==> config.mk <==
export PLATFORM = asap7
export DESIGN_NAME = dmem_arbiter
export DESIGN_NICKNAME = d
export VERILOG_FILES = /design/src/rtl/dmem_arbiter_pkg.sv /design/src/rtl/dmem_arbiter_starve_cnt.sv /design/src/rtl/dmem_arbiter.sv
export SDC_FILE = /design/constraint.sdc
export NUM_CORES = 1
export LEC_CHECK = 0
export BUFFER_PORTS_ARGS = -buffer_cell BUFx4_ASAP7_75t_R
export CAP_MARGIN = 5
export CORE_MARGIN = 1.2
export CORE_UTILIZATION = 35
export CORNER = BC
export CTS_CLUSTER_DIAMETER = 5
export DETAILED_ROUTE_END_ITERATION = 6
export GPL_TIMING_DRIVEN = 0
export PLACE_DENSITY = 0.8
export RECOVER_POWER = 100
export SKIP_CTS_REPAIR_TIMING = 1
export SYNTH_ARGS = -nofsm -noshare
export SYNTH_HDL_FRONTEND = slang
export SYNTH_SLANG_ARGS = --single-unit
==> constraint.sdc <==
# times in ps, capacitances in fF
create_clock -name clk -period 126 [get_ports clk]
set_input_delay 6.3 -clock clk [delete_from_list [all_inputs] [get_ports clk]]
set_output_delay 6.3 -clock clk [all_outputs]
set_load 1 [all_outputs]
==> src/rtl/dmem_arbiter_pkg.sv <==
// Shared types and defaults for the data-memory arbiter.
// State codes ARB_IDLE/ARB_RESP and the default address width live here,
// imported by dmem_arbiter and dmem_arbiter_starve_cnt.
package dmem_arbiter_pkg;

  // Debug-slot FSM: IDLE waits for a request, RESP holds the response.
  typedef enum logic [0:0] {
    ARB_IDLE = 1'b0,
    ARB_RESP = 1'b1
  } arb_state_t;

  localparam int ARB_AW_DEFAULT         = 12;
  localparam int ARB_WIDTH_DEFAULT      = 32;
  localparam int ARB_STARVE_MAX_DEFAULT = 8;

  // Byte address to word address: bits [1:0] select a byte and are dropped.
  localparam int ARB_ADDR_LSB = 2;

  // Counter width able to hold 0 .. max_count-1 (at least one bit).
  function automatic int arb_cnt_width(input int max_count);
    return (max_count > 2) ? $clog2(max_count) : 1;
  endfunction

endpackage

==> src/rtl/dmem_arbiter_starve_cnt.sv <==
// Starvation guard for the debug port of dmem_arbiter.
// Only compiled when DMEM_ARB_STARVE_GUARD_EN is defined; the default build
// has no starvation guard, so this file is empty there.
//
// Counts consecutive cycles in which a waiting debug request loses the
// memory slot to the CPU. When a loss happens while the count already sits at
// STARVE_MAX-1, stall is raised for exactly the following cycle so the debug
// request gets through. The count saturates and clears on any debug accept.
`ifdef DMEM_ARB_STARVE_GUARD_EN
module dmem_arbiter_starve_cnt
  import dmem_arbiter_pkg::*;
#(
  parameter int STARVE_MAX = ARB_STARVE_MAX_DEFAULT
) (
  input  logic clk,
  input  logic rst_n,
  input  logic incr,   // debug request waiting in IDLE and lost to the CPU
  input  logic clr,    // debug request accepted
  output logic stall   // one-cycle CPU stall pulse
);

  localparam int CW = arb_cnt_width(STARVE_MAX);
  localparam logic [CW-1:0] CNT_TOP = CW'(STARVE_MAX - 1);

  logic [CW-1:0] starve_cnt;

  // Saturating loss counter and the registered one-cycle stall pulse.
  always_ff @(posedge clk or negedge rst_n) begin
    if (!rst_n) begin
      starve_cnt <= '0;
      stall      <= 1'b0;
    end else begin
      // incr is already low while stall is high, so the pulse is one cycle.
      stall <= incr && (starve_cnt == CNT_TOP);
      if (clr) begin
        starve_cnt <= '0;
      end else if (incr && (starve_cnt != CNT_TOP)) begin
        starve_cnt <= starve_cnt + 1'b1;
      end
    end
  end

endmodule
`endif

==> src/rtl/dmem_arbiter.sv <==
// dmem_arbiter: shares the single-port data memory between the pipeline MM
// stage (fixed priority) and a debug/loader port that uses idle slots.
//
// Optional build macro: DMEM_ARB_STARVE_GUARD_EN
//   defined   -> a starved debug request forces a one-cycle CPU stall
//   undefined -> cpu_stall is tied low; debug only gets cycles with cpu_en=0
//
// Debug handshake: a request transfers in a cycle where dbg_req_valid and
// dbg_req_ready are both 1; the requester holds valid/we/addr/wdata stable
// until then. A response transfers in a cycle where dbg_rsp_valid and
// dbg_rsp_ready are both 1; dbg_rsp_rdata is stable while valid is high.
// One request may be outstanding; a new one is accepted no earlier than the
// cycle after the response transfer.
module dmem_arbiter
  import dmem_arbiter_pkg::*;
#(
  parameter int WIDTH      = ARB_WIDTH_DEFAULT,
  parameter int AW         = ARB_AW_DEFAULT,
  parameter int STARVE_MAX = ARB_STARVE_MAX_DEFAULT
) (
  input  logic             clk,
  input  logic             rst_n,
  // MM stage
  input  logic             cpu_en,
  input  logic             cpu_we,
  input  logic [31:0]      cpu_addr,
  input  logic [WIDTH-1:0] cpu_wdata,
  output logic [WIDTH-1:0] cpu_rdata,
  output logic             cpu_stall,
  // debug / loader request
  input  logic             dbg_req_valid,
  output logic             dbg_req_ready,
  input  logic             dbg_we,
  input  logic [31:0]      dbg_addr,
  input  logic [WIDTH-1:0] dbg_wdata,
  // debug / loader response
  output logic             dbg_rsp_valid,
  input  logic             dbg_rsp_ready,
  output logic [WIDTH-1:0] dbg_rsp_rdata,
  // data memory
  output logic [AW-1:0]    mem_addr,
  output logic [WIDTH-1:0] mem_wdata,
  output logic             mem_we,
  input  logic [WIDTH-1:0] mem_rdata
);

  arb_state_t    arb_state;
  logic          cpu_owns;
  logic          dbg_accept;
  logic [AW-1:0] cpu_word;
  logic [AW-1:0] dbg_word;

  // Word addresses; upper bits are dropped so addresses wrap modulo 2**AW.
  assign cpu_word = cpu_addr[ARB_ADDR_LSB +: AW];
  assign dbg_word = dbg_addr[ARB_ADDR_LSB +: AW];

  // Byte-select and out-of-range address bits carry no meaning here.
  logic unused_addr_bits;
  assign unused_addr_bits = ^{cpu_addr[ARB_ADDR_LSB-1:0], cpu_addr[31:ARB_ADDR_LSB+AW],
                              dbg_addr[ARB_ADDR_LSB-1:0], dbg_addr[31:ARB_ADDR_LSB+AW]};

  // The CPU wins every cycle it asks, unless the starvation guard stalls it.
  assign cpu_owns = cpu_en & ~cpu_stall;

  // A debug access happens in the cycle the request is accepted. Gating
  // with rst_n keeps the port quiet while reset is held.
  assign dbg_accept    = rst_n & (arb_state == ARB_IDLE) & dbg_req_valid & ~cpu_owns;
  assign dbg_req_ready = dbg_accept;

  // Load data goes straight back to the MM stage.
  assign cpu_rdata = mem_rdata;

`ifdef DMEM_ARB_STARVE_GUARD_EN
  logic starve_incr;

  // A loss is a waiting debug request in IDLE beaten by a live CPU access.
  assign starve_incr = (arb_state == ARB_IDLE) & dbg_req_valid & cpu_en & ~cpu_stall;

  dmem_arbiter_starve_cnt #(
    .STARVE_MAX (STARVE_MAX)
  ) u_starve_cnt (
    .clk   (clk),
    .rst_n (rst_n),
    .incr  (starve_incr),
    .clr   (dbg_accept),
    .stall (cpu_stall)
  );
`else
  // Without the guard the CPU is never delayed.
  assign cpu_stall = 1'b0;

  logic unused_starve_max;
  assign unused_starve_max = (STARVE_MAX != 0);
`endif

  // Memory port mux: the owner drives address and data; only an active
  // owner may raise the write enable.
  always_comb begin
    mem_addr  = dbg_word;
    mem_wdata = dbg_wdata;
    mem_we    = 1'b0;
    if (cpu_owns) begin
      mem_addr  = cpu_word;
      mem_wdata = cpu_wdata;
      mem_we    = rst_n & cpu_we;
    end else begin
      mem_we    = dbg_accept & dbg_we;
    end
  end

  // Debug slot FSM with registered response outputs.
  always_ff @(posedge clk or negedge rst_n) begin
    if (!rst_n) begin
      arb_state     <= ARB_IDLE;
      dbg_rsp_valid <= 1'b0;
      dbg_rsp_rdata <= '0;
    end else begin
      case (arb_state)
        ARB_IDLE: begin
          if (dbg_accept) begin
            // Reads capture the memory word now; writes answer with zero.
            dbg_rsp_rdata <= dbg_we ? '0 : mem_rdata;
            dbg_rsp_valid <= 1'b1;
            arb_state     <= ARB_RESP;
          end
        end
        ARB_RESP: begin
          // Response data is held until the consumer takes it.
          if (dbg_rsp_ready) begin
            dbg_rsp_valid <= 1'b0;
            arb_state     <= ARB_IDLE;
          end
        end
      endcase
    end
  end

endmodule

After elaboration in Yosys (flattened, before gate mapping) --
Cells that the tools add are included. W data, S select, Z words.
Word-level totals: bits in registers 34, output and inout port bits 112, logic and storage cells 24
Cells by class: equality and inequality tests 2, reduce and logical (&&, ||, !) cells 2, bitwise gates (word level) 7, muxes and demuxes 10
Operator list (number):
- $mux W32 | 2
- $mux W12 | 1
- $and A1 B1 Y1 | 5
- $mux W1 | 5
- $ne A2 B2 Y1 const B | 2
- $pmux W1 S2 | 2
- $reduce_and A2 Y1 | 2
- $not A1 Y1 | 2

Longest topological paths before layout --
Gate-level depths: netlist of the first run.
word-level depth 6, mapped depth 5, gate-level depth less buffers 4

Least setup slack after synthesis of the first run --
No wires, ideal clock.
kind register -> register, from register arb_state, to register dbg_rsp_rdata[0], path slack -7.1 ps, data arrival time 127.2 ps, clock period less this slack 133.1 ps, data required time 120.1 ps, cell stages (with the launch flop) 6, setup time 5.9 ps, path buffers 1, path through DFFASRHQNx1 INVx2 OR3x2 INVx6 BUFx12f OAI21x1
Between the ends: longest elaborated chain between the ends 5
Ends and longest elaborated chain:
- from (decl) | RTL line dmem_arbiter.sv:47 | arb_state_t arb_state;
- from (signal assigned) | RTL line dmem_arbiter.sv:114 | arb_state <= ARB_IDLE;
- from (signal assigned) | RTL line dmem_arbiter.sv:124 | arb_state <= ARB_RESP;
- from (signal assigned) | RTL line dmem_arbiter.sv:131 | arb_state <= ARB_IDLE;
- $not A1 Y1 (no source line) (*)
- $and A1 B1 Y1 (3 in a row) | RTL line dmem_arbiter.sv:67 | assign dbg_accept = rst_n & (arb_state == ARB_IDLE) & dbg_req_valid & ~cpu_owns;
- $reduce_and A2 Y1 (no source line) (*)
- to (signal assigned) | RTL line dmem_arbiter.sv:122 | dbg_rsp_rdata <= dbg_we ? '0 : mem_rdata;
- to (decl) | RTL line dmem_arbiter.sv:39 | output logic [WIDTH-1:0] dbg_rsp_rdata,
Mark *: on every way between the ends. The rest lies on a longest branch, timed or not. A chain may end at the register's enable or synchronous reset.

Worst setup path in the final report of the first run --
from register arb_state, to output mem_we
Between the ends: longest elaborated chain between the ends 6
Ends and longest elaborated chain:
- $not A1 Y1 (no source line)
- $and A1 B1 Y1 (3 in a row) | RTL line dmem_arbiter.sv:67
- $and A1 B1 Y1 | RTL line dmem_arbiter.sv:107 | mem_we = dbg_accept & dbg_we;
- $mux W1 | RTL line dmem_arbiter.sv:102 | if (cpu_owns) begin
- to (decl) | RTL line dmem_arbiter.sv:43 | output logic mem_we,
No other way between the ends.

==> results.toml, run 1 <==
[status]
run_status = "finished with violations"
failed_checks = "setup timing"

[critical_path]
crit_path_max_fanout = 4
cp.arrival_ps = 168
cp-end-kind = "primary output"
start_kind = "register"
worstSetupPathType = "register to primary output"
crit_required_ps = 120

[timing]
setup_viol = 34
fin_ws_ps = -48.4
post-route-min-period_ps = 174
finalHoldViolCount = 0
drv_slew = 0
rsz0062_at_grt = "yes"
min_period_over_period_pct = 138
timing.fmax_mhz = 5730
skew_ps = 3.64
tightest_slew_ps = 121
slew_headroom_pct = 62.3

[floorplanning]
fp.dieH_um = 12.6
die-width_um = 12.6
core_area_um2 = 101
pin_count = 279
row_count = 37
initial_core_util_pct = 36.1
die_area_um2 = 159

[detailed_routing]
vias = 4201
first_pass_iters = 4
route.detailed.drc = 0
ant_nets = 0
dr_wl_m3_um = 622
drt_wl_total_um = 1390
dr_wl_m4_um = 165
drt-vias-per-instance = 5.83
m2Wirelength_um = 424
drtIter0Drc = 95
wl_per_cell_um = 1.93

[placement]
io_buffers = 237
place_inst = 663
place_congestion = 0.555
place_area_um2 = 64.4
preCtsSetupSlack_ps = -36.4
dp_hpwl_um = 1150

[finish]
finalInstanceArea_um2 = 69.6
nets = 813
n_fill_cell = 557
drive_gt1_share_pct = 61.8
num_antenna_cells = 0
area_growth_pct = 90.0
fin_cells = 721
final_common_cell = "BUFx4"
layout_common_cells = "234 x BUFx4, 86 x BUFx2, 66 x INVx1, 45 x AO21x1, 44 x AND2x2"

[synth]
yosysTopAreaCell = "DFFASRHQNx1"
synth_top_area_share_pct = 35.2
synth_area_per_cell_um2 = 0.115
synth_cells = 319
ys.warnings.count = 1
synthTopCellsByArea = "DFFASRHQNx1 35%, AO21x1 11%, AND2x2 11%, OAI21x1 11%, OR5x1 10%"
syn_area_um2 = 36.6
synth-seq-cells = 34
ys_types = 17
synth-seq-area-share_pct = 35.2

[clocking]
clkTransAtPathRegs_ps = 25
clk_path_buf_depth = 2
cts_max_level = 2
clkSinkCount = 34
numCtsBuffers = 5
insertion_delay_ps = 37
cts_tree = "done"
root_buffer = "BUFx2"

[power_and_ir_drop]
power_density_mw_per_mm2 = 22200
p_clk_share_pct = 18.6
swShare_pct = 29.8
power.internal_uw = 1090
p_comb_share_pct = 50.4
leakage_uw = 0.0406
power.switching_uw = 460
seqPwrFrac_pct = 31.0
vdd_drop_max_v = 0.00791

[global_routing]
grt_pass1_wl_um = 2030
grt_usage_pct = 9.74
grt_pass1_vias = 4043
grt_overflow_total = 0
grt_max_degree = 37

[flow_run]
drv_cap = 0

[worst_hold_path]
worst_hold_path_type = "primary input to async pin"
metal layers:
metal  part of all wire (%)  vias up  global-route usage, %
M5                       13        0                   6.95
M3                       45      381                   18.0
M1                        -     1626                      -
M4                       12      198                   5.92
M2                       31     1996                   17.5
M7                        0        -                      0
M6                        0        0                      0
sequential cells by signal, summed over array words and instances (netlist names):
register / flops
arb_state: 1
dbg_rsp_rdata: 32
dbg_rsp_valid: 1
power groups by stage:
stage | combinational, uW | sequential (uW) | clock, uW
2_1_floorplan | 285 | 485 | 0
6_report | 779 | 480 | 287
3_3_place_gp | 720 | 491 | 0
3_5_place_dp | 726 | 493 | 0
4_1_cts | 728 | 483 | 291
5_1_grt | 814 | 486 | 302
cells in the mapped netlist (all sizes together):
cell type,count
AO21,45
NAND2,2
DFFASRHQN,34
TIEHI,1
INV,68
AO32,1
TIELO,1
OR5,32
BUF,57
OAI21,33
OR3,1
AND2,44
critical path, stage by stage, from the launching register on:
cell and delay, ps:
DFFASRHQNx1 48, INVx2 8, OR3x2 31, INVx6 9, AO32x1 20, BUFx4f 13
kinds of logic (layout without fill, tap and decap cells):
family	after synthesis	count (layout)	synth area share, %
flops	34	34	35.2
buf+inv	125	420	21.4
simple gates	79	79	21.6
compound gates	79	79	21.6
other cells	2	35	0.239
final cells by class:
type	count	area (um2)	area share [%]
Inverter	68	3.06	4.40
Tap cell	74	2.16	3.10
Tie cell	35	1.53	2.20
Timing Repair Buffer	287	28.1	40.4
Buffer	57	5.21	7.48
Sequential cell	34	12.9	18.5
Clock buffer	8	0.846	1.21
Multi-Input combinational cell	158	15.8	22.7
final timing paths:
check / from / end / slack (ps) / cells past startpoint
max in group asynchronous: rst_n / dbg_rsp_rdata[23] / 91 / 2
worst max register to register: arb_state / dbg_rsp_rdata[3] / -20 / 6
min in group clk: dbg_we / dbg_rsp_rdata[14] / 5 / 4
worst min-delay path: rst_n / dbg_rsp_rdata[8] / 0.4 / 2
worst min register to register: dbg_rsp_rdata[12] / dbg_rsp_rdata[12] / 38 / 1
worst max-delay path: arb_state / mem_we / -48 / 5
per-stage QoR:
step / hold WS, ps / power [uW] / util (%) / TNS [ps]
after global routing: 2.81 / 1600 / 68.6 / -686
after global placement: 19.2 / 1210 / 63.5 / -1093
after detailed placement: 19.6 / 1220 / 63.5 / -1157
final: 0.387 / 1550 / 68.6 / -568
after CTS: -24.1 / 1500 / 64.3 / -873
after floorplan: -10.6 / 770 / - / -208
(Power assumes the default switching activity.)
==> inputs of run 2 (changes only) <==
--- a/config.mk
+++ b/config.mk
@@ -6,15 +6,14 @@
 export NUM_CORES = 1
 export LEC_CHECK = 0
 export BUFFER_PORTS_ARGS = -buffer_cell BUFx4_ASAP7_75t_R
-export CAP_MARGIN = 5
+export CAP_MARGIN = 15
 export CORE_MARGIN = 1.2
 export CORE_UTILIZATION = 35
 export CORNER = BC
 export CTS_CLUSTER_DIAMETER = 5
 export DETAILED_ROUTE_END_ITERATION = 6
-export GPL_TIMING_DRIVEN = 0
+export GPL_TIMING_DRIVEN = 1
 export PLACE_DENSITY = 0.8
-export RECOVER_POWER = 100
 export SKIP_CTS_REPAIR_TIMING = 1
 export SYNTH_ARGS = -nofsm -noshare
 export SYNTH_HDL_FRONTEND = slang
==> run 2 against run 1 <==
The run still ends with setup timing unresolved. Final area down 5.2%. Register-to-register slack got worse by 4 ps. Via count decreased by 1.9%. Maximum frequency rose by 2.1%. Clock-buffer cell count stayed put. Setup slack improved by 3.6 ps. Sequential power is essentially flat. Total power decreased by 1.9%. Critical path depth stayed put. Clock skew decreased by 1.9 ps. Die area unchanged. Critical endpoint unchanged. Largest power group unchanged.
==> results.toml, run 2 (same netlist as run 1, synthesis figures left out) <==
[finish]
n_fill_cell = 551
area_growth_pct = 80.1
layout_common_cells = "235 x BUFx4, 66 x INVx1, 45 x AO21x1, 44 x AND2x2, 41 x BUFx2"
finalInstanceArea_um2 = 66.0
largest_register_ffs = 32
regMostFlops = "dbg_rsp_rdata"
drive_gt1_share_pct = 59.0
final_common_cell = "BUFx4"
num_antenna_cells = 0
reg_top3 = "dbg_rsp_rdata: 32 flops, arb_state: 1 flops, dbg_rsp_valid: 1 flops"
nets = 768
multi_input_area_um2 = 15.8
register_area_um2 = 12.9
fin_cells = 676

[placement]
place_congestion = 0.545
place_area_um2 = 61.6
io_buffers = 237
place_inst = 624
dp_hpwl_um = 1090

[detailed_routing]
vias = 4120
drtIter0Drc = 39
wl_per_cell_um = 1.93
drt-vias-per-instance = 6.09
first_pass_iters = 3
route.detailed.drc = 0
drt_wl_total_um = 1300
ant_nets = 0

[floorplanning]
die-width_um = 12.6
row_count = 37
die_area_um2 = 159
initial_core_util_pct = 36.1
core_area_um2 = 101
fp.dieH_um = 12.6
pin_count = 279

[critical_path]
crit_path_max_fanout = 4
crit_chain = "INVx2 -> OR3x2 -> INVx6 -> AO32x1 -> BUFx4f"
start_kind = "register"
crit_required_ps = 120
slowest_stage = "DFFASRHQNx1"
worstSetupPathType = "register to primary output"
cp.arrival_ps = 164
slowest_delay_ps = 48
cp-end-kind = "primary output"

[power_and_ir_drop]
vdd_drop_max_v = 0.00871
leakage_uw = 0.0380
power_density_mw_per_mm2 = 23000
power_uw = 1520

[timing]
post-route-min-period_ps = 171
drv_slew = 0
finalHoldViolCount = 0
fin_ws_ps = -44.8
min_period_over_period_pct = 136
rsz0062_at_grt = "yes"
skew_ps = 1.77
setup_viol = 34
final.setup.tns_ps = -618
slew_headroom_pct = 76.3
tightest_slew_ps = 75.7
timing.fmax_mhz = 5860

[clocking]
root_buffer = "BUFx2"
cts_max_level = 2
cts_tree = "done"
insertion_delay_ps = 36
numCtsBuffers = 5
clkTransAtPathRegs_ps = 21
clkSinkCount = 34
clk_path_buf_depth = 2

[status]
run_status = "finished with violations"
failed_checks = "setup timing"

[global_routing]
grt_pass1_wl_um = 1950
grt_pass1_vias = 3928
grt_max_degree = 35
grt_overflow_total = 0
grt_usage_pct = 9.34

[worst_hold_path]
worst_hold_path_type = "primary input to register"

[flow_run]
drv_cap = 0
-- run 2: cell types whose count changed in the layout (fill, tap and decap cells not counted) --
cell     delta
BUFx12f     -2
BUFx3       +3
BUFx2      -45
BUFx6f      +1
BUFx4       +1
BUFx4f      -3
-- run 2: metal layers --
metal	wire, um	up-vias	global-route usage (%)
M7	0	-	0
M6	0	0	0
M5	176	0	6.83
M4	167	197	5.13
M3	576	412	17.6
M2	383	1975	16.8
M1	-	1536	-
-- run 2: critical path, delay by kind of cell (launching register included) --
kind	cells	cell delay [ps]
DFF	1	48
and+or+nand+nor	1	31
buffers and inverters	3	29
AOI/OAI and AO/OA	1	20
-- run 2: final timing paths --
check	from	to	slack, ps	cells past startpoint
setup / recovery	arb_state	mem_we	-45	5
hold / removal	dbg_rsp_ready	arb_state	3	4
setup reg to reg	arb_state	dbg_rsp_rdata[3]	-24	5
hold reg to reg	dbg_rsp_rdata[14]	dbg_rsp_rdata[14]	38	1
max in group asynchronous	rst_n	dbg_rsp_rdata[4]	97	3
min in group asynchronous	rst_n	dbg_rsp_rdata[14]	9	3
-- run 2: stage by stage --
| step | hold WS (ps) | worst slack [ps] | utilization, % |
|---|---|---|---|
| final | 2.95 | -44.8 | 65.0 |
| after detailed placement | 19.2 | -10.4 | 60.7 |
| after CTS | -23.1 | -53.7 | 61.5 |
| after floorplan | -10.6 | -7.04 | - |
| after global routing | 0.135 | -51.9 | 65.0 |
| after global placement | 19.1 | -9.20 | 60.7 |
-- run 2: report_power, final --
group / total [uW] / switching [uW] / internal (uW)
Sequential: 481 / 61.9 / 419
Clock: 284 / 132 / 152
Combinational: 751 / 257 / 494
Total: 1520 / 451 / 1070
-- run 2: cell type report --
type | count | area share (%)
Timing Repair Buffer | 299 | 45.0
Sequential cell | 34 | 19.5
Clock buffer | 8 | 1.28
Inverter | 68 | 4.64
Tie cell | 35 | 2.32
Multi-Input combinational cell | 158 | 24.0
Tap cell | 74 | 3.27
==> inputs of run 3 (changes only) <==
--- a/config.mk
+++ b/config.mk
@@ -14,6 +14,8 @@
 export DETAILED_ROUTE_END_ITERATION = 6
 export GPL_TIMING_DRIVEN = 1
 export PLACE_DENSITY = 0.8
+export RECOVER_POWER = 25
+export REMOVE_ABC_BUFFERS = 1
 export SKIP_CTS_REPAIR_TIMING = 1
 export SYNTH_ARGS = -nofsm -noshare
 export SYNTH_HDL_FRONTEND = slang
==> run 3 against run 2 <==
The flow still finishes with violations (setup timing). Global-route usage hardly changed. Critical path depth stayed put. Worst hold slack better by 2.5 ps. Critical endpoint unchanged. Largest power group unchanged.
==> results.toml, run 3 (same netlist as run 1, synthesis figures left out) <==
[status]
run_status = "finished with violations"
failed_checks = "setup timing"

[timing]
setup_viol = 36
drv_slew = 0
tightest_slew_ps = 110
post-route-min-period_ps = 177
rsz0062_at_grt = "yes"
min_period_over_period_pct = 140
timing.fmax_mhz = 5660
fin_ws_ps = -50.6
finalHoldViolCount = 0
skew_ps = 2.54
slew_headroom_pct = 65.6
final.setup.tns_ps = -576

[power_and_ir_drop]
power_density_mw_per_mm2 = 22700
vdd_drop_max_v = 0.00841
leakage_uw = 0.0389

[floorplanning]
core_area_um2 = 101
die_area_um2 = 159
pin_count = 279
fp.dieH_um = 12.6
row_count = 37
die-width_um = 12.6
initial_core_util_pct = 36.1

[critical_path]
start_kind = "register"
cp-end-kind = "primary output"
worstSetupPathType = "register to primary output"
cp.arrival_ps = 170
crit_start = "arb_state"
r2r-start = "arb_state"
crit_required_ps = 120
crit_path_max_fanout = 4

[finish]
fin_cells = 675
area_growth_pct = 81.8
drive_gt1_share_pct = 59.1
reg_top3 = "dbg_rsp_rdata: 32 flops, arb_state: 1 flops, dbg_rsp_valid: 1 flops"
register_area_um2 = 12.9
multi_input_area_um2 = 15.9
layout_common_cells = "235 x BUFx4, 66 x INVx1, 45 x AO21x1, 44 x AND2x2, 43 x BUFx2"
regMostFlops = "dbg_rsp_rdata"
nets = 767
num_antenna_cells = 0
largest_register_ffs = 32
final_common_cell = "BUFx4"
n_fill_cell = 520

[placement]
io_buffers = 237
place_congestion = 0.558
place_inst = 622
dp_hpwl_um = 1110

[detailed_routing]
ant_nets = 0
drtIter0Drc = 61
drt-vias-per-instance = 5.79
route.detailed.drc = 0
vias = 3911
drt_wl_total_um = 1330
first_pass_iters = 4
wl_per_cell_um = 1.97

[worst_hold_path]
worst_hold_path_type = "primary input to register"
hold_start = "mem_rdata[26]"

[clocking]
clkSinkCount = 34
insertion_delay_ps = 37
cts_max_level = 2
clkTransAtPathRegs_ps = 23
root_buffer = "BUFx2"
clk_path_buf_depth = 2
cts_tree = "done"
numCtsBuffers = 5

[global_routing]
grt_max_degree = 35
grt_pass1_wl_um = 1940
grt_usage_pct = 9.38
grt_overflow_total = 0
grt_pass1_vias = 3798

[flow_run]
drv_cap = 0
-- run 3: through the flow --
step                      setup slack [ps]  total power [uW]  util, %  hold WS, ps  area, um2
after floorplan                      -50.5               709        -        -10.6       33.3
after global placement               -7.72              1190     60.7         19.1       61.5
after detailed placement             -7.97              1190     60.7         19.1       61.5
after CTS                            -51.8              1480     61.5        -23.5       62.4
after global routing                 -56.3              1570     65.6         4.47       66.6
final                                -50.6              1510     65.6         5.45       66.6
-- run 3: layer usage --
layer	wire (um)	GRT usage (%)	up-vias	share of wire, %
M7	0	0	-	0
M6	0	0	0	0
M5	66	2.73	0	5.0
M4	276	9.92	85	21
M3	568	16.7	372	43
M2	419	17.3	1920	32
M1	-	-	1534	-
-- run 3: cell type report --
type	instances	share of cell area (%)
Sequential cell	34	19.4
Tie cell	35	2.30
Timing Repair Buffer	298	45.3
Multi-Input combinational cell	158	23.9
Clock buffer	8	1.34
Tap cell	74	3.24
Inverter	68	4.60
-- run 3: critical path, stage by stage, from the launching register on --
cell and delay [ps]:
DFFASRHQNx1 48, INVx2 10, OR3x2 31, INVx6 9, AO32x1 20, BUFx4f 14
-- run 3: path summary, 6_finish.rpt --
path                            slack [ps]  cells past startpoint                end
worst max-delay path                   -51                      5             mem_we
worst min-delay path                     5                      5  dbg_rsp_rdata[26]
worst max register to register         -19                      6   dbg_rsp_rdata[7]
worst min register to register          38                      1   dbg_rsp_rdata[6]
max in group asynchronous               85                      3  dbg_rsp_rdata[24]
min in group asynchronous               16                      3  dbg_rsp_rdata[28]
-- run 3: report_power, final --
part / switching, uW / total [uW] / internal [uW]
logic: 252 / 738 / 486
registers: 63.5 / 483 / 419
clock network: 134 / 294 / 160
